<file path="config.mk">
export PLATFORM = asap7
export DESIGN_NAME = pc_sequencer
export DESIGN_NICKNAME = d
export VERILOG_FILES = /design/src/rtl/pc_sequencer.sv
export SDC_FILE = /design/constraint.sdc
export NUM_CORES = 1
export LEC_CHECK = 0
export BUFFER_PORTS_ARGS = -buffer_cell BUFx2_ASAP7_75t_R
export CORE_MARGIN = 2
export CORE_UTILIZATION = 35
export CORNER = BC
export DETAILED_ROUTE_END_ITERATION = 8
export GPL_TIMING_DRIVEN = 0
export SLEW_MARGIN = 20
export SYNTH_ARGS = -nofsm -noshare
export SYNTH_HDL_FRONTEND = slang
export SYNTH_SLANG_ARGS = --single-unit
export TNS_END_PERCENT = 1
</file>
<file path="constraint.sdc">
# times in ps, capacitances in fF
create_clock -name clk_i -period 520 [get_ports clk_i]
set_input_delay 104 -clock clk_i [delete_from_list [all_inputs] [get_ports clk_i]]
set_output_delay 104 -clock clk_i [all_outputs]
set_load 2 [all_outputs]
</file>
<file path="src/rtl/pc_sequencer.sv">
// Program-counter sequencer: next-PC select, return stack and a
// single-level interrupt entry/return path.
//
// Ports:
//   clk_i, rst_ni     clock, async active-low reset
//   step_i            retire current instruction, advance PC
//   op_i, cond_i      instruction class and branch condition
//   zero_i, carry_i   datapath flags sampled on a step
//   offset_i, addr_i  signed branch offset, jmp/jsb target
//   int_req_i         level interrupt request
//   pc_o, pcoper_o    PC register, combinational next-PC selector
//   stackaddr_o       top-of-stack entry (0 when empty)
//   intpc_o           saved interrupt return PC
//   int_ack_o, ie_o   interrupt-taken pulse, interrupt enable
//   stack_ovf_o/unf_o sticky stack overflow/underflow
module pc_sequencer #(
    parameter int          DEPTH  = 8,
    parameter logic [11:0] VECTOR = 12'h001
) (
    input  logic        clk_i,
    input  logic        rst_ni,
    input  logic        step_i,
    input  logic [2:0]  op_i,
    input  logic [1:0]  cond_i,
    input  logic        zero_i,
    input  logic        carry_i,
    input  logic [7:0]  offset_i,
    input  logic [11:0] addr_i,
    input  logic        int_req_i,
    output logic [11:0] pc_o,
    output logic [3:0]  pcoper_o,
    output logic [11:0] stackaddr_o,
    output logic [11:0] intpc_o,
    output logic        int_ack_o,
    output logic        ie_o,
    output logic        stack_ovf_o,
    output logic        stack_unf_o
);

    localparam int AW = (DEPTH > 1) ? $clog2(DEPTH) : 1;
    localparam int SW = AW + 1;
    localparam logic [SW-1:0] SP_FULL = SW'(DEPTH);

    localparam logic [2:0] OP_SEQ  = 3'b000;
    localparam logic [2:0] OP_BR   = 3'b001;
    localparam logic [2:0] OP_JMP  = 3'b010;
    localparam logic [2:0] OP_JSB  = 3'b011;
    localparam logic [2:0] OP_RET  = 3'b100;
    localparam logic [2:0] OP_RETI = 3'b101;
    localparam logic [2:0] OP_ENAI = 3'b110;
    localparam logic [2:0] OP_DISI = 3'b111;

    typedef enum logic {
        RUN,
        ISR
    } state_t;

    state_t state_q, state_d;

    logic [11:0]   pc_q, pc_d;
    logic [11:0]   intpc_q, intpc_d;
    logic [11:0]   inst_npc;
    logic [11:0]   stack_q [DEPTH];
    logic [SW-1:0] sp_q;
    logic          ie_q, ie_d;
    logic          ack_q;
    logic          ovf_q, unf_q;
    logic          ovf_set, unf_set;
    logic          push, pop;
    logic          take_int;
    logic          cond_ok;
    logic [AW-1:0] top_idx;
    logic [11:0]   top_val;
    logic [11:0]   pc_inc;
    logic [11:0]   br_tgt;

    assign pc_inc  = pc_q + 12'd1;
    assign br_tgt  = pc_q + {{4{offset_i[7]}}, offset_i};
    assign top_idx = AW'(sp_q - SW'(1));
    assign top_val = stack_q[top_idx];

    // reti is never interrupted so the return always lands first.
    assign take_int = step_i && int_req_i && ie_q
                    && (op_i != OP_RETI);

    always_comb begin
        cond_ok = 1'b0;
        unique case (cond_i)
            2'b00: cond_ok = zero_i;
            2'b01: cond_ok = !zero_i;
            2'b10: cond_ok = carry_i;
            2'b11: cond_ok = !carry_i;
        endcase
    end

    // Instruction result first; an interrupt then redirects it,
    // saving the instruction's own next PC as the return point.
    always_comb begin
        inst_npc = pc_inc;
        pcoper_o = 4'b0000;
        push     = 1'b0;
        pop      = 1'b0;
        ovf_set  = 1'b0;
        unf_set  = 1'b0;
        ie_d     = ie_q;
        unique case (op_i)
            OP_SEQ: begin
            end
            OP_BR: begin
                pcoper_o = {2'b01, cond_i};
                if (cond_ok) inst_npc = br_tgt;
            end
            OP_JMP: begin
                pcoper_o = 4'b1000;
                inst_npc = addr_i;
            end
            OP_JSB: begin
                pcoper_o = 4'b1000;
                inst_npc = addr_i;
                if (sp_q == SP_FULL) ovf_set = 1'b1;
                else                 push    = 1'b1;
            end
            OP_RET: begin
                pcoper_o = 4'b1010;
                if (sp_q == '0) begin
                    unf_set = 1'b1;
                end else begin
                    pop      = 1'b1;
                    inst_npc = top_val;
                end
            end
            OP_RETI: begin
                pcoper_o = 4'b1100;
                inst_npc = intpc_q;
                ie_d     = 1'b1;
            end
            OP_ENAI: ie_d = 1'b1;
            OP_DISI: ie_d = 1'b0;
        endcase
        pc_d    = inst_npc;
        intpc_d = intpc_q;
        if (take_int) begin
            pcoper_o = 4'b1000;
            pc_d     = VECTOR;
            intpc_d  = inst_npc;
            ie_d     = 1'b0;
        end
    end

    always_comb begin
        state_d = state_q;
        unique case (state_q)
            RUN: if (take_int) state_d = ISR;
            ISR: begin
                if (take_int)
                    state_d = ISR;
                else if (step_i && op_i == OP_RETI)
                    state_d = RUN;
            end
        endcase
    end

    always_ff @(posedge clk_i or negedge rst_ni) begin
        if (!rst_ni) begin
            state_q <= RUN;
            pc_q    <= '0;
            intpc_q <= '0;
            sp_q    <= '0;
            ie_q    <= 1'b0;
            ack_q   <= 1'b0;
            ovf_q   <= 1'b0;
            unf_q   <= 1'b0;
            for (int i = 0; i < DEPTH; i++)
                stack_q[i] <= '0;
        end else begin
            ack_q   <= take_int;
            state_q <= state_d;
            if (step_i) begin
                pc_q    <= pc_d;
                intpc_q <= intpc_d;
                ie_q    <= ie_d;
                if (push) begin
                    stack_q[sp_q[AW-1:0]] <= pc_inc;
                    sp_q <= sp_q + SW'(1);
                end else if (pop) begin
                    sp_q <= sp_q - SW'(1);
                end
                if (ovf_set) ovf_q <= 1'b1;
                if (unf_set) unf_q <= 1'b1;
            end
        end
    end

    assign pc_o        = pc_q;
    assign stackaddr_o = (sp_q == '0) ? 12'h000 : top_val;
    assign intpc_o     = intpc_q;
    assign int_ack_o   = ack_q;
    assign ie_o        = ie_q;
    assign stack_ovf_o = ovf_q;
    assign stack_unf_o = unf_q;

endmodule

</file>
==> flow_metrics.py, run 1 <==
metrics = {
    "critical_path": {
        "crit_path_top_delay_cell": "DFFASRHQNx1",
        "reg2reg_setup_slack_ps": 198,
        "end_kind": "output port",
        "crit_arrival_ps": 319,
        "path_cells": "BUFx2, BUFx2, BUFx3, NAND2x1, OA211x2, OR3x1, OA211x2, BUFx2, BUFx2",
        "critPathMaxFanout": 10,
        "cp_slowest_stage_delay_ps": 44,
        "crit_required_ps": 416,
        "startpoint_type": "register",
        "crit_type": "register to output port",
        "cp_common_cell": "BUFx2",
    },
    "finish": {
        "area_growth_pct": 17.7,
        "finalNetCount": 1110,
        "drive_gt1_share_pct": 33.5,
        "instances_no_fill": 1223,
        "final_area_um2": 137,
        "fillers": 1684,
        "antenna_cells": 0,
    },
    "yosys": {
        "yosysWarnings": 1,
        "synth_common_cells": "DFFASRHQNx1 (128), AO21x1 (120), INVx1 (100)",
        "synth-seq-area-share_pct": 41.8,
        "netlist_area_um2": 116,
        "synth-async-reset-ratio_pct": 100,
        "synthTopCellsByArea": "DFFASRHQNx1 (42%), AO21x1 (9.1%), NAND2x1 (5.3%), NOR2x1 (5.2%), OA211x2 (4.8%)",
        "yosys.area.top_type": "DFFASRHQNx1",
        "synthesis.instances": 859,
        "synth_flop_cell": "DFFASRHQNx1",
        "avgSynthCellArea_um2": 0.135,
        "post-synth-top-count-cell": "DFFASRHQNx1",
        "synth_seq_cells": 128,
        "synth.distinct_cells": 38,
        "synth.top_cell.area_share_pct": 41.8,
    },
    "sta": {
        "relSlewSlack_pct": 67.0,
        "hold_violations": 0,
        "clock.fmax_mhz": 2360,
        "skew_ps": 8.23,
        "final.min_clock_period_ps": 423,
        "final-setup-viol-count": 0,
        "setup-tns-final_ps": 0,
        "maxSlewViolCount": 0,
        "period_share_pct": 81.3,
        "rsz0062_at_grt": "false",
        "tightest_slew_ps": 106,
    },
    "pwr": {
        "pwr-share-seq_pct": 29.2,
        "powerDensity_nw_per_um2": 17600,
        "internal-power_uw": 1470,
        "finalPower_uw": 2410,
        "p_sw_share_pct": 38.9,
        "p_sw_uw": 938,
        "leakagePower_uw": 0.0721,
        "pwr-share-comb_pct": 53.9,
        "p_clk_share_pct": 17.0,
        "peakVddDrop_mv": 3.67,
    },
    "placed_design": {
        "place_area_um2": 131,
        "dp_cells": 1191,
        "place_congestion": 0.585,
        "dpl.hpwl_mm": 2.42,
        "portBuffers": 71,
    },
    "drt": {
        "wl_mm": 3.29,
        "drc": 0,
        "drt_iter0_drc": 242,
        "detail-route-antenna-nets": 0,
        "vias": 9007,
        "viasPerCell": 7.36,
        "dr.pass1.iters": 4,
        "wl_per_cell_um": 2.69,
    },
    "clock_tree": {
        "cts_buffers": 17,
        "clock-root-buffer": "BUFx4",
        "worstSkewPairLatency_ps": 67,
        "cts_tree": "done",
        "clock-sinks": 128,
        "clock_path_buffers": 2,
        "htree_levels": 4,
        "hold_buffers": 0,
        "cts_setup_buffers": 0,
        "cts.clk_slew.worst_paths_ps": 13,
        "ctsResizeCount": 0,
    },
    "die": {
        "start_util_pct": 35.9,
        "rows": 66,
        "coreArea_um2": 323,
        "dieArea_um2": 493,
        "fp.dieH_um": 22.2,
        "dieWidth_um": 22.2,
        "ios": 75,
    },
    "global_route": {
        "grt_max_degree": 62,
        "globalRoute.totalOverflow": 0,
        "grtUsageTotal_pct": 8.05,
        "grt_pass1_vias": 7957,
        "grt_pass1_wl_mm": 4.81,
    },
    "status": {
        "status": "finished, final reports clean",
    },
    "job": {
        "cap_violations": 0,
    },
    "hold_path": {
        "hold_class": "register to register",
    },
}
cells by family after synthesis:
| kind of cell | synth area share (%) |
|---|---|
| flops | 41.8 |
| simple gates | 20.5 |
| xor+xnor | 4.71 |
| compound gates | 24.9 |
| fa+ha+maj | 0.515 |
| buf+inv | 7.57 |
| other cells | 0.0377 |
critical path, delay by kind of cell, from the launching register on:
family,cells,cell delay (ps)
flip-flops,1,44
buffers and inverters,5,123
AO/OA/AOI/OAI,2,52
AND/OR/NAND/NOR,2,29
registers in the layout (all words and copies together), names as in the netlist:
name	cells
ie_o	1
stack_unf_o	1
stack_ovf_o	1
stack_q	96
int_ack_o	1
intpc_o	12
sp_q	4
pc_o	12
power by group through the flow:
stage | sequential (µW) | clock [µW] | combinational (µW)
floorplan | 697 | 0 | 1010
global placement | 713 | 0 | 1290
detailed placement | 709 | 0 | 1290
CTS | 702 | 410 | 1300
global route | 711 | 424 | 1350
finish | 702 | 408 | 1300
metrics by stage:
step                      utilization, %  worst slack (ps)  hold slack, ps
after detailed placement            40.6               159            38.3
after floorplan                        -               184            35.9
after global placement              40.4               158            37.6
after CTS                           42.2              97.4            38.6
final                               42.2              97.0            38.5
after global routing                42.2              87.3            40.2
final timing paths:
| check | cells after the start | endpoint | from |
|---|---|---|---|
| min in group asynchronous | 1 | stack_ovf_o$_DFFE_PN0P_ | rst_ni |
| max in group asynchronous | 3 | stack_q[40]$_DFFE_PN0P_ | rst_ni |
| min reg2reg | 1 | stack_ovf_o$_DFFE_PN0P_ | stack_ovf_o$_DFFE_PN0P_ |
| max | 9 | stackaddr_o[3] | sp_q[1]$_DFFE_PN0P_ |
| max reg2reg | 11 | intpc_o[8]$_DFFE_PN0P_ | pc_o[0]$_DFFE_PN0P_ |
| min | 1 | stack_ovf_o$_DFFE_PN0P_ | stack_ovf_o$_DFFE_PN0P_ |
placed cells by master (no fill, tap or decap), types with 28 or more instances in the layout:
cell type    count
AND3x1          29
BUFx2          130
AND2x2          46
TIEHIx1        128
OA21x2          42
NAND2x1         70
XNOR2x2         29
OR3x1           28
AO21x1         120
OA211x2         48
DFFASRHQNx1    128
INVx1          100
NOR2x1          69
routing by layer:
metal	global-route usage [%]	routed length (µm)
M3	16.3	1580
M6	0	0
M5	1.89	117
M4	2.27	345
M7	0	0
M2	18.7	1250
cell type report:
class	count	area [µm²]	area share (%)
Multi-Input combinational cell	570	58.6	42.9
Sequential cell	128	48.5	35.5
Timing Repair Buffer	73	5.85	4.28
Tie cell	128	5.60	4.10
Buffer	60	4.40	3.22
Inverter	100	4.37	3.20
Clock buffer	22	4.21	3.09
Tap cell	132	3.85	2.82
Clock inverter	10	1.09	0.801
(Power assumes the default switching activity.)
==> run 2, diff against run 1 <==
- ABC_AREA: not set -> 1
- clock period: 520 -> 370 ps (I/O delays scaled with it)
==> flow_metrics.py, run 2 <==
metrics = {
    "critical_path": {
        "cp.depth": 9,
        "reg2reg_depth": 13,
        "r2r_end": "intpc_o[8]$_DFFE_PN0P_",
        "reg2reg_setup_slack_ps": 65,
        "crit_arrival_ps": 285,
        "r2r-start": "pc_o[0]$_DFFE_PN0P_",
        "startpoint_type": "register",
        "path_delay_family": "buffers and inverters",
        "cp_common_cell": "BUFx2",
        "critPathMaxFanout": 10,
        "crit_type": "register to output port",
        "path_cells": "BUFx6f, INVx2, NOR2x2, BUFx2, AO22x1, OR3x1, NAND3x1, INVx1, BUFx2",
        "crit_buf_inv": 5,
        "crit_path_top_delay_cell": "DFFASRHQNx1",
        "end_kind": "output port",
        "crit_required_ps": 296,
        "cp_slowest_stage_delay_ps": 42,
    },
    "global_route": {
        "grt_pass1_wl_mm": 4.62,
        "grt_max_degree": 61,
        "grtUsageTotal_pct": 7.31,
        "grt_pass1_vias": 8080,
        "globalRoute.totalOverflow": 0,
    },
    "yosys": {
        "synthesis.instances": 913,
        "post-synth-top-count-cell": "INVx1",
        "synth-async-reset-ratio_pct": 100,
        "yosys.area.top_type": "DFFASRHQNx1",
        "netlist_area_um2": 120,
        "yosysWarnings": 1,
        "synth_seq_cells": 128,
        "synth.top_cell.area_share_pct": 40.5,
        "synthTopCellsByArea": "DFFASRHQNx1 (40%), NOR2x1 (8.8%), AO21x1 (7.7%), NAND2x1 (6.1%), OAI21x1 (5.3%)",
        "avgSynthCellArea_um2": 0.131,
        "synth_flop_cell": "DFFASRHQNx1",
        "synth_common_cells": "INVx1 (141), DFFASRHQNx1 (128), NOR2x1 (121)",
        "synth-seq-area-share_pct": 40.5,
        "synth.distinct_cells": 41,
    },
    "clock_tree": {
        "clock_path_buffers": 2,
        "clock-root-buffer": "BUFx4",
        "cts_tree": "done",
        "cts.clk_slew.worst_paths_ps": 12,
        "htree_levels": 4,
        "clock-sinks": 128,
        "cts_buffers": 17,
        "worstSkewPairLatency_ps": 62,
    },
    "drt": {
        "detail-route-antenna-nets": 0,
        "top_layer": "M5",
        "drt_iter0_drc": 185,
        "routed-wl-m4_um": 251,
        "wl_per_cell_um": 2.37,
        "dr.pass1.iters": 4,
        "wl_mm": 3.04,
        "drc": 0,
        "wl_m3_mm": 1.44,
        "viasPerCell": 6.92,
        "wirelength_m2_mm": 1.24,
        "vias": 8876,
    },
    "placed_design": {
        "place_area_um2": 135,
        "place_congestion": 0.566,
        "dpl.hpwl_mm": 2.34,
        "place_ws_ps": 33.4,
        "portBuffers": 72,
    },
    "sta": {
        "tightest_slew_ps": 86.5,
        "setup-tns-final_ps": 0,
        "clock.fmax_mhz": 2790,
        "rsz0062_at_grt": "false",
        "hold_violations": 0,
        "final.min_clock_period_ps": 359,
        "final-setup-viol-count": 0,
        "skew_ps": 4.23,
        "period_share_pct": 96.9,
        "maxSlewViolCount": 0,
        "relSlewSlack_pct": 73.0,
        "fin_ws_ps": 11.3,
    },
    "finish": {
        "post-route-util_pct": 42.3,
        "layout_common_cells": "INVx1 (141), DFFASRHQNx1 (128), TIEHIx1 (128)",
        "fillers": 1767,
        "antenna_cells": 0,
        "finalNetCount": 1168,
        "drive_gt1_share_pct": 23.2,
        "largest_register_ffs": 96,
        "regMostFlops": "stack_q",
        "area_growth_pct": 17.7,
        "final_area_um2": 141,
        "final_common_cell": "INVx1",
    },
    "die": {
        "ios": 75,
        "coreArea_um2": 333,
        "dieArea_um2": 506,
        "dieWidth_um": 22.5,
        "fp.dieH_um": 22.5,
        "start_util_pct": 36.0,
        "rows": 67,
    },
    "hold_path": {
        "hold_class": "input pin to async pin",
    },
    "status": {
        "status": "finished, final reports clean",
    },
    "pwr": {
        "finalPower_uw": 3340,
        "peakVddDrop_mv": 5.51,
        "powerDensity_nw_per_um2": 23700,
        "leakagePower_uw": 0.0738,
    },
    "job": {
        "cap_violations": 0,
    },
}
run 2: changes by cell type in the layout (fill, tap and decap cells not counted), moves of 21 or more:
cell     previous run  this run
OR3x1              28         4
INVx1             100       141
OA211x2            48         1
AOI21x1             2        30
BUFx2             130        94
AND2x2             46        21
OAI21x1            12        54
XNOR2x2            29         8
NOR2x1             69       121
run 2: final cells by class:
type,instances,area (µm²),area share (%)
clock inverters,5,0.452,0.321
flip-flops and latches,128,48.5,34.4
inverters,156,7.07,5.01
well taps,134,3.91,2.77
plain buffers,44,3.98,2.82
multi-input cells,584,60.3,42.7
repair buffers,77,6.18,4.38
tie cells,128,5.60,3.97
clock buffers,26,5.03,3.57
run 2: per-layer routing:
layer	GRT usage, %	vias up
M7	0	-
M6	0	0
M5	2.19	0
M4	1.65	84
M3	14.1	471
M2	17.6	5080
M1	-	3241
run 2: report_power, final:
part,internal (µW),switching (µW),leakage [µW]
registers,819,135,0.0146
logic,749,1030,0.0541
clock network,384,221,0.00508
total,1950,1390,0.0738
run 2: how the worst max path moves through the flow:
stage	from	to	slack, ps
final	sp_q[0]$_DFFE_PN0P_	stackaddr_o[4]	11
after detailed placement	op_i[2]	pcoper_o[0]	33
after global routing	sp_q[0]$_DFFE_PN0P_	stackaddr_o[4]	0.7
after global placement	op_i[2]	pcoper_o[0]	33
after floorplan	op_i[2]	pcoper_o[0]	88
after CTS	sp_q[0]$_DFFE_PN0P_	stackaddr_o[4]	7
run 2: kinds of logic after synthesis:
group                    after synthesis  synth area share [%]
AO/OA/AOI/OAI                        265                  23.8
XOR/XNOR                              29                  3.88
adder cells (fa/ha/maj)                2                 0.280
buffers and inverters                200                  9.18
flip-flops                           128                  40.5
other                                  1                0.0365
AND/OR/NAND/NOR                      288                  22.3
run 2: per-stage QoR:
step | hold slack (ps) | instances
after floorplan | 36.9 | 1040
after global placement | 38.2 | 1246
after detailed placement | 38.2 | 1248
after CTS | 15.8 | 1279
after global routing | 14.8 | 1282
final | 16.2 | 1282
run 2: what timing repair did:
action,in CTS,in global routing
resized for setup,0,2
endpoints found under the hold margin,0,0
hold buffers,0,0
setup endpoints to repair,0,2
setup buffers,0,3
==> run 3, diff against run 2 <==
- CORE_ASPECT_RATIO: not set -> 2
- SLEW_MARGIN: 20 -> 5
==> flow_metrics.py, run 3 (synthesis gave the netlist of run 2 again) <==
metrics = {
    "sta": {
        "hold_ws_ps": 22.1,
        "clock.fmax_mhz": 2770,
        "skew_ps": 8.15,
        "rsz0062_at_grt": "false",
        "final.min_clock_period_ps": 361,
        "hold_violations": 0,
        "relSlewSlack_pct": 63.7,
        "tightest_slew_ps": 116,
        "maxSlewViolCount": 0,
        "period_share_pct": 97.6,
        "setup-tns-final_ps": 0,
        "final-setup-viol-count": 0,
    },
    "clock_tree": {
        "clock-root-buffer": "BUFx8",
        "clock-sinks": 128,
        "htree_levels": 4,
        "hold_buffers": 0,
        "clock_path_buffers": 2,
        "cts_buffers": 17,
        "cts.clk_slew.worst_paths_ps": 9,
        "worstSkewPairLatency_ps": 62,
        "cts_tree": "done",
        "cts_setup_buffers": 0,
        "ctsResizeCount": 0,
    },
    "global_route": {
        "grt_max_degree": 55,
        "globalRoute.totalOverflow": 0,
        "grt_pass1_wl_mm": 4.71,
        "grt_pass1_vias": 7854,
        "grtUsageTotal_pct": 7.60,
    },
    "critical_path": {
        "crit_buf_inv": 4,
        "cp_slowest_stage_delay_ps": 41,
        "critPathMaxFanout": 10,
        "path_delay_family": "simple AND/OR/NAND/NOR gates",
        "crit_arrival_ps": 287,
        "crit_path_top_delay_cell": "DFFASRHQNx1",
        "crit_type": "register to output port",
        "path_cells": "BUFx6f, NAND2x2, XOR2x2, BUFx3, OR4x1, NAND3x1, INVx1, BUFx2",
        "reg2reg_setup_slack_ps": 69,
        "startpoint_type": "register",
        "crit_required_ps": 296,
        "end_kind": "output port",
    },
    "die": {
        "start_util_pct": 35.5,
        "dieArea_um2": 515,
        "fp.dieH_um": 30.2,
        "rows": 96,
        "dieWidth_um": 17.1,
        "coreArea_um2": 337,
        "ios": 75,
    },
    "finish": {
        "multi_input_area_um2": 60.3,
        "post-route-util_pct": 42.9,
        "regMostFlops": "stack_q",
        "seq_area_um2": 48.5,
        "final_area_um2": 145,
        "layout_common_cells": "INVx1 (141), DFFASRHQNx1 (128), TIEHIx1 (128)",
        "fillers": 1730,
        "instances_no_fill": 1338,
        "finalNetCount": 1165,
        "area_growth_pct": 20.9,
        "antenna_cells": 0,
        "final_common_cell": "INVx1",
        "drive_gt1_share_pct": 23.0,
        "largest_register_ffs": 96,
    },
    "drt": {
        "detail-route-antenna-nets": 0,
        "wl_per_cell_um": 2.38,
        "viasPerCell": 6.42,
        "vias": 8587,
        "drt_iter0_drc": 133,
        "wl_mm": 3.18,
        "dr.pass1.iters": 2,
        "drc": 0,
    },
    "pwr": {
        "leakagePower_uw": 0.0761,
        "p_clk_share_pct": 23.8,
        "peakVddDrop_mv": 5.25,
        "internal-power_uw": 2150,
        "p_sw_uw": 1410,
        "powerDensity_nw_per_um2": 24500,
        "pwr-share-seq_pct": 26.9,
        "pwr-share-comb_pct": 49.4,
        "p_sw_share_pct": 39.6,
    },
    "hold_path": {
        "hold_class": "input pin to async pin",
    },
    "status": {
        "status": "finished, final reports clean",
    },
    "job": {
        "cap_violations": 0,
    },
    "placed_design": {
        "portBuffers": 72,
        "dpl.hpwl_mm": 2.53,
        "dp_cells": 1306,
        "place_area_um2": 137,
        "place_congestion": 0.585,
    },
}
## run 3: changes by cell type in the layout (fill, tap and decap cells not counted), sizes merged
cell  change
BUF       -1
INV       -1
## run 3: per-layer routing
| metal | share of wire [%] | track usage, % | wire length (µm) | vias up |
|---|---|---|---|---|
| M6 | 0 | 0 | 0 | 0 |
| M2 | 31 | 13.5 | 980 | 4856 |
| M7 | 0 | 0 | 0 | - |
| M4 | 7.4 | 2.18 | 237 | 57 |
| M5 | 2.3 | 1.73 | 73 | 0 |
| M1 | - | - | - | 3236 |
| M3 | 59 | 18.8 | 1890 | 438 |
## run 3: area by class of cell
cell class | count | share of cell area, %
Buffer | 44 | 2.72
Tap cell | 192 | 3.87
Inverter | 156 | 4.88
Tie cell | 128 | 3.87
Sequential cell | 128 | 33.5
Timing Repair Buffer | 74 | 4.08
Multi-Input combinational cell | 584 | 41.6
Clock inverter | 4 | 0.242
Clock buffer | 28 | 5.23
## run 3: power groups by stage
stage	registers [µW]	logic, µW	clock network [µW]
after global placement	967	1750	0
after global routing	966	1840	864
after detailed placement	963	1760	0
final	955	1760	845
after CTS	956	1760	847
after floorplan	950	1400	0
## run 3: path summary, 6_finish.rpt
kind,from,to,depth (start not counted)
worst max-delay path,sp_q[1]$_DFFE_PN0P_,stackaddr_o[4],8
worst min-delay path,rst_ni,stack_ovf_o$_DFFE_PN0P_,1
worst max register to register,pc_o[0]$_DFFE_PN0P_,intpc_o[8]$_DFFE_PN0P_,13
worst min register to register,intpc_o[7]$_DFFE_PN0P_,intpc_o[7]$_DFFE_PN0P_,1
max in group asynchronous,rst_ni,stack_q[31]$_DFFE_PN0P_,2
min in group clk_i,step_i,pc_o[1]$_DFFE_PN0P_,2
## run 3: worst reg2reg max path, delay by kind of cell, from the launching register on
kind                       cells  stage delay [ps]
adders and majority gates      1               16
DFF                            1               53
AOI/OAI and AO/OA              3               57
and+or+nand+nor                5               75
buffers and inverters          4               85
## run 3: stage by stage
stage               total power [µW]  setup WS, ps
finish                          3550          8.73
global route                    3670         0.640
CTS                             3570          8.20
detailed placement              2720          19.4
global placement                2720          19.9
floorplan                       2350          87.8
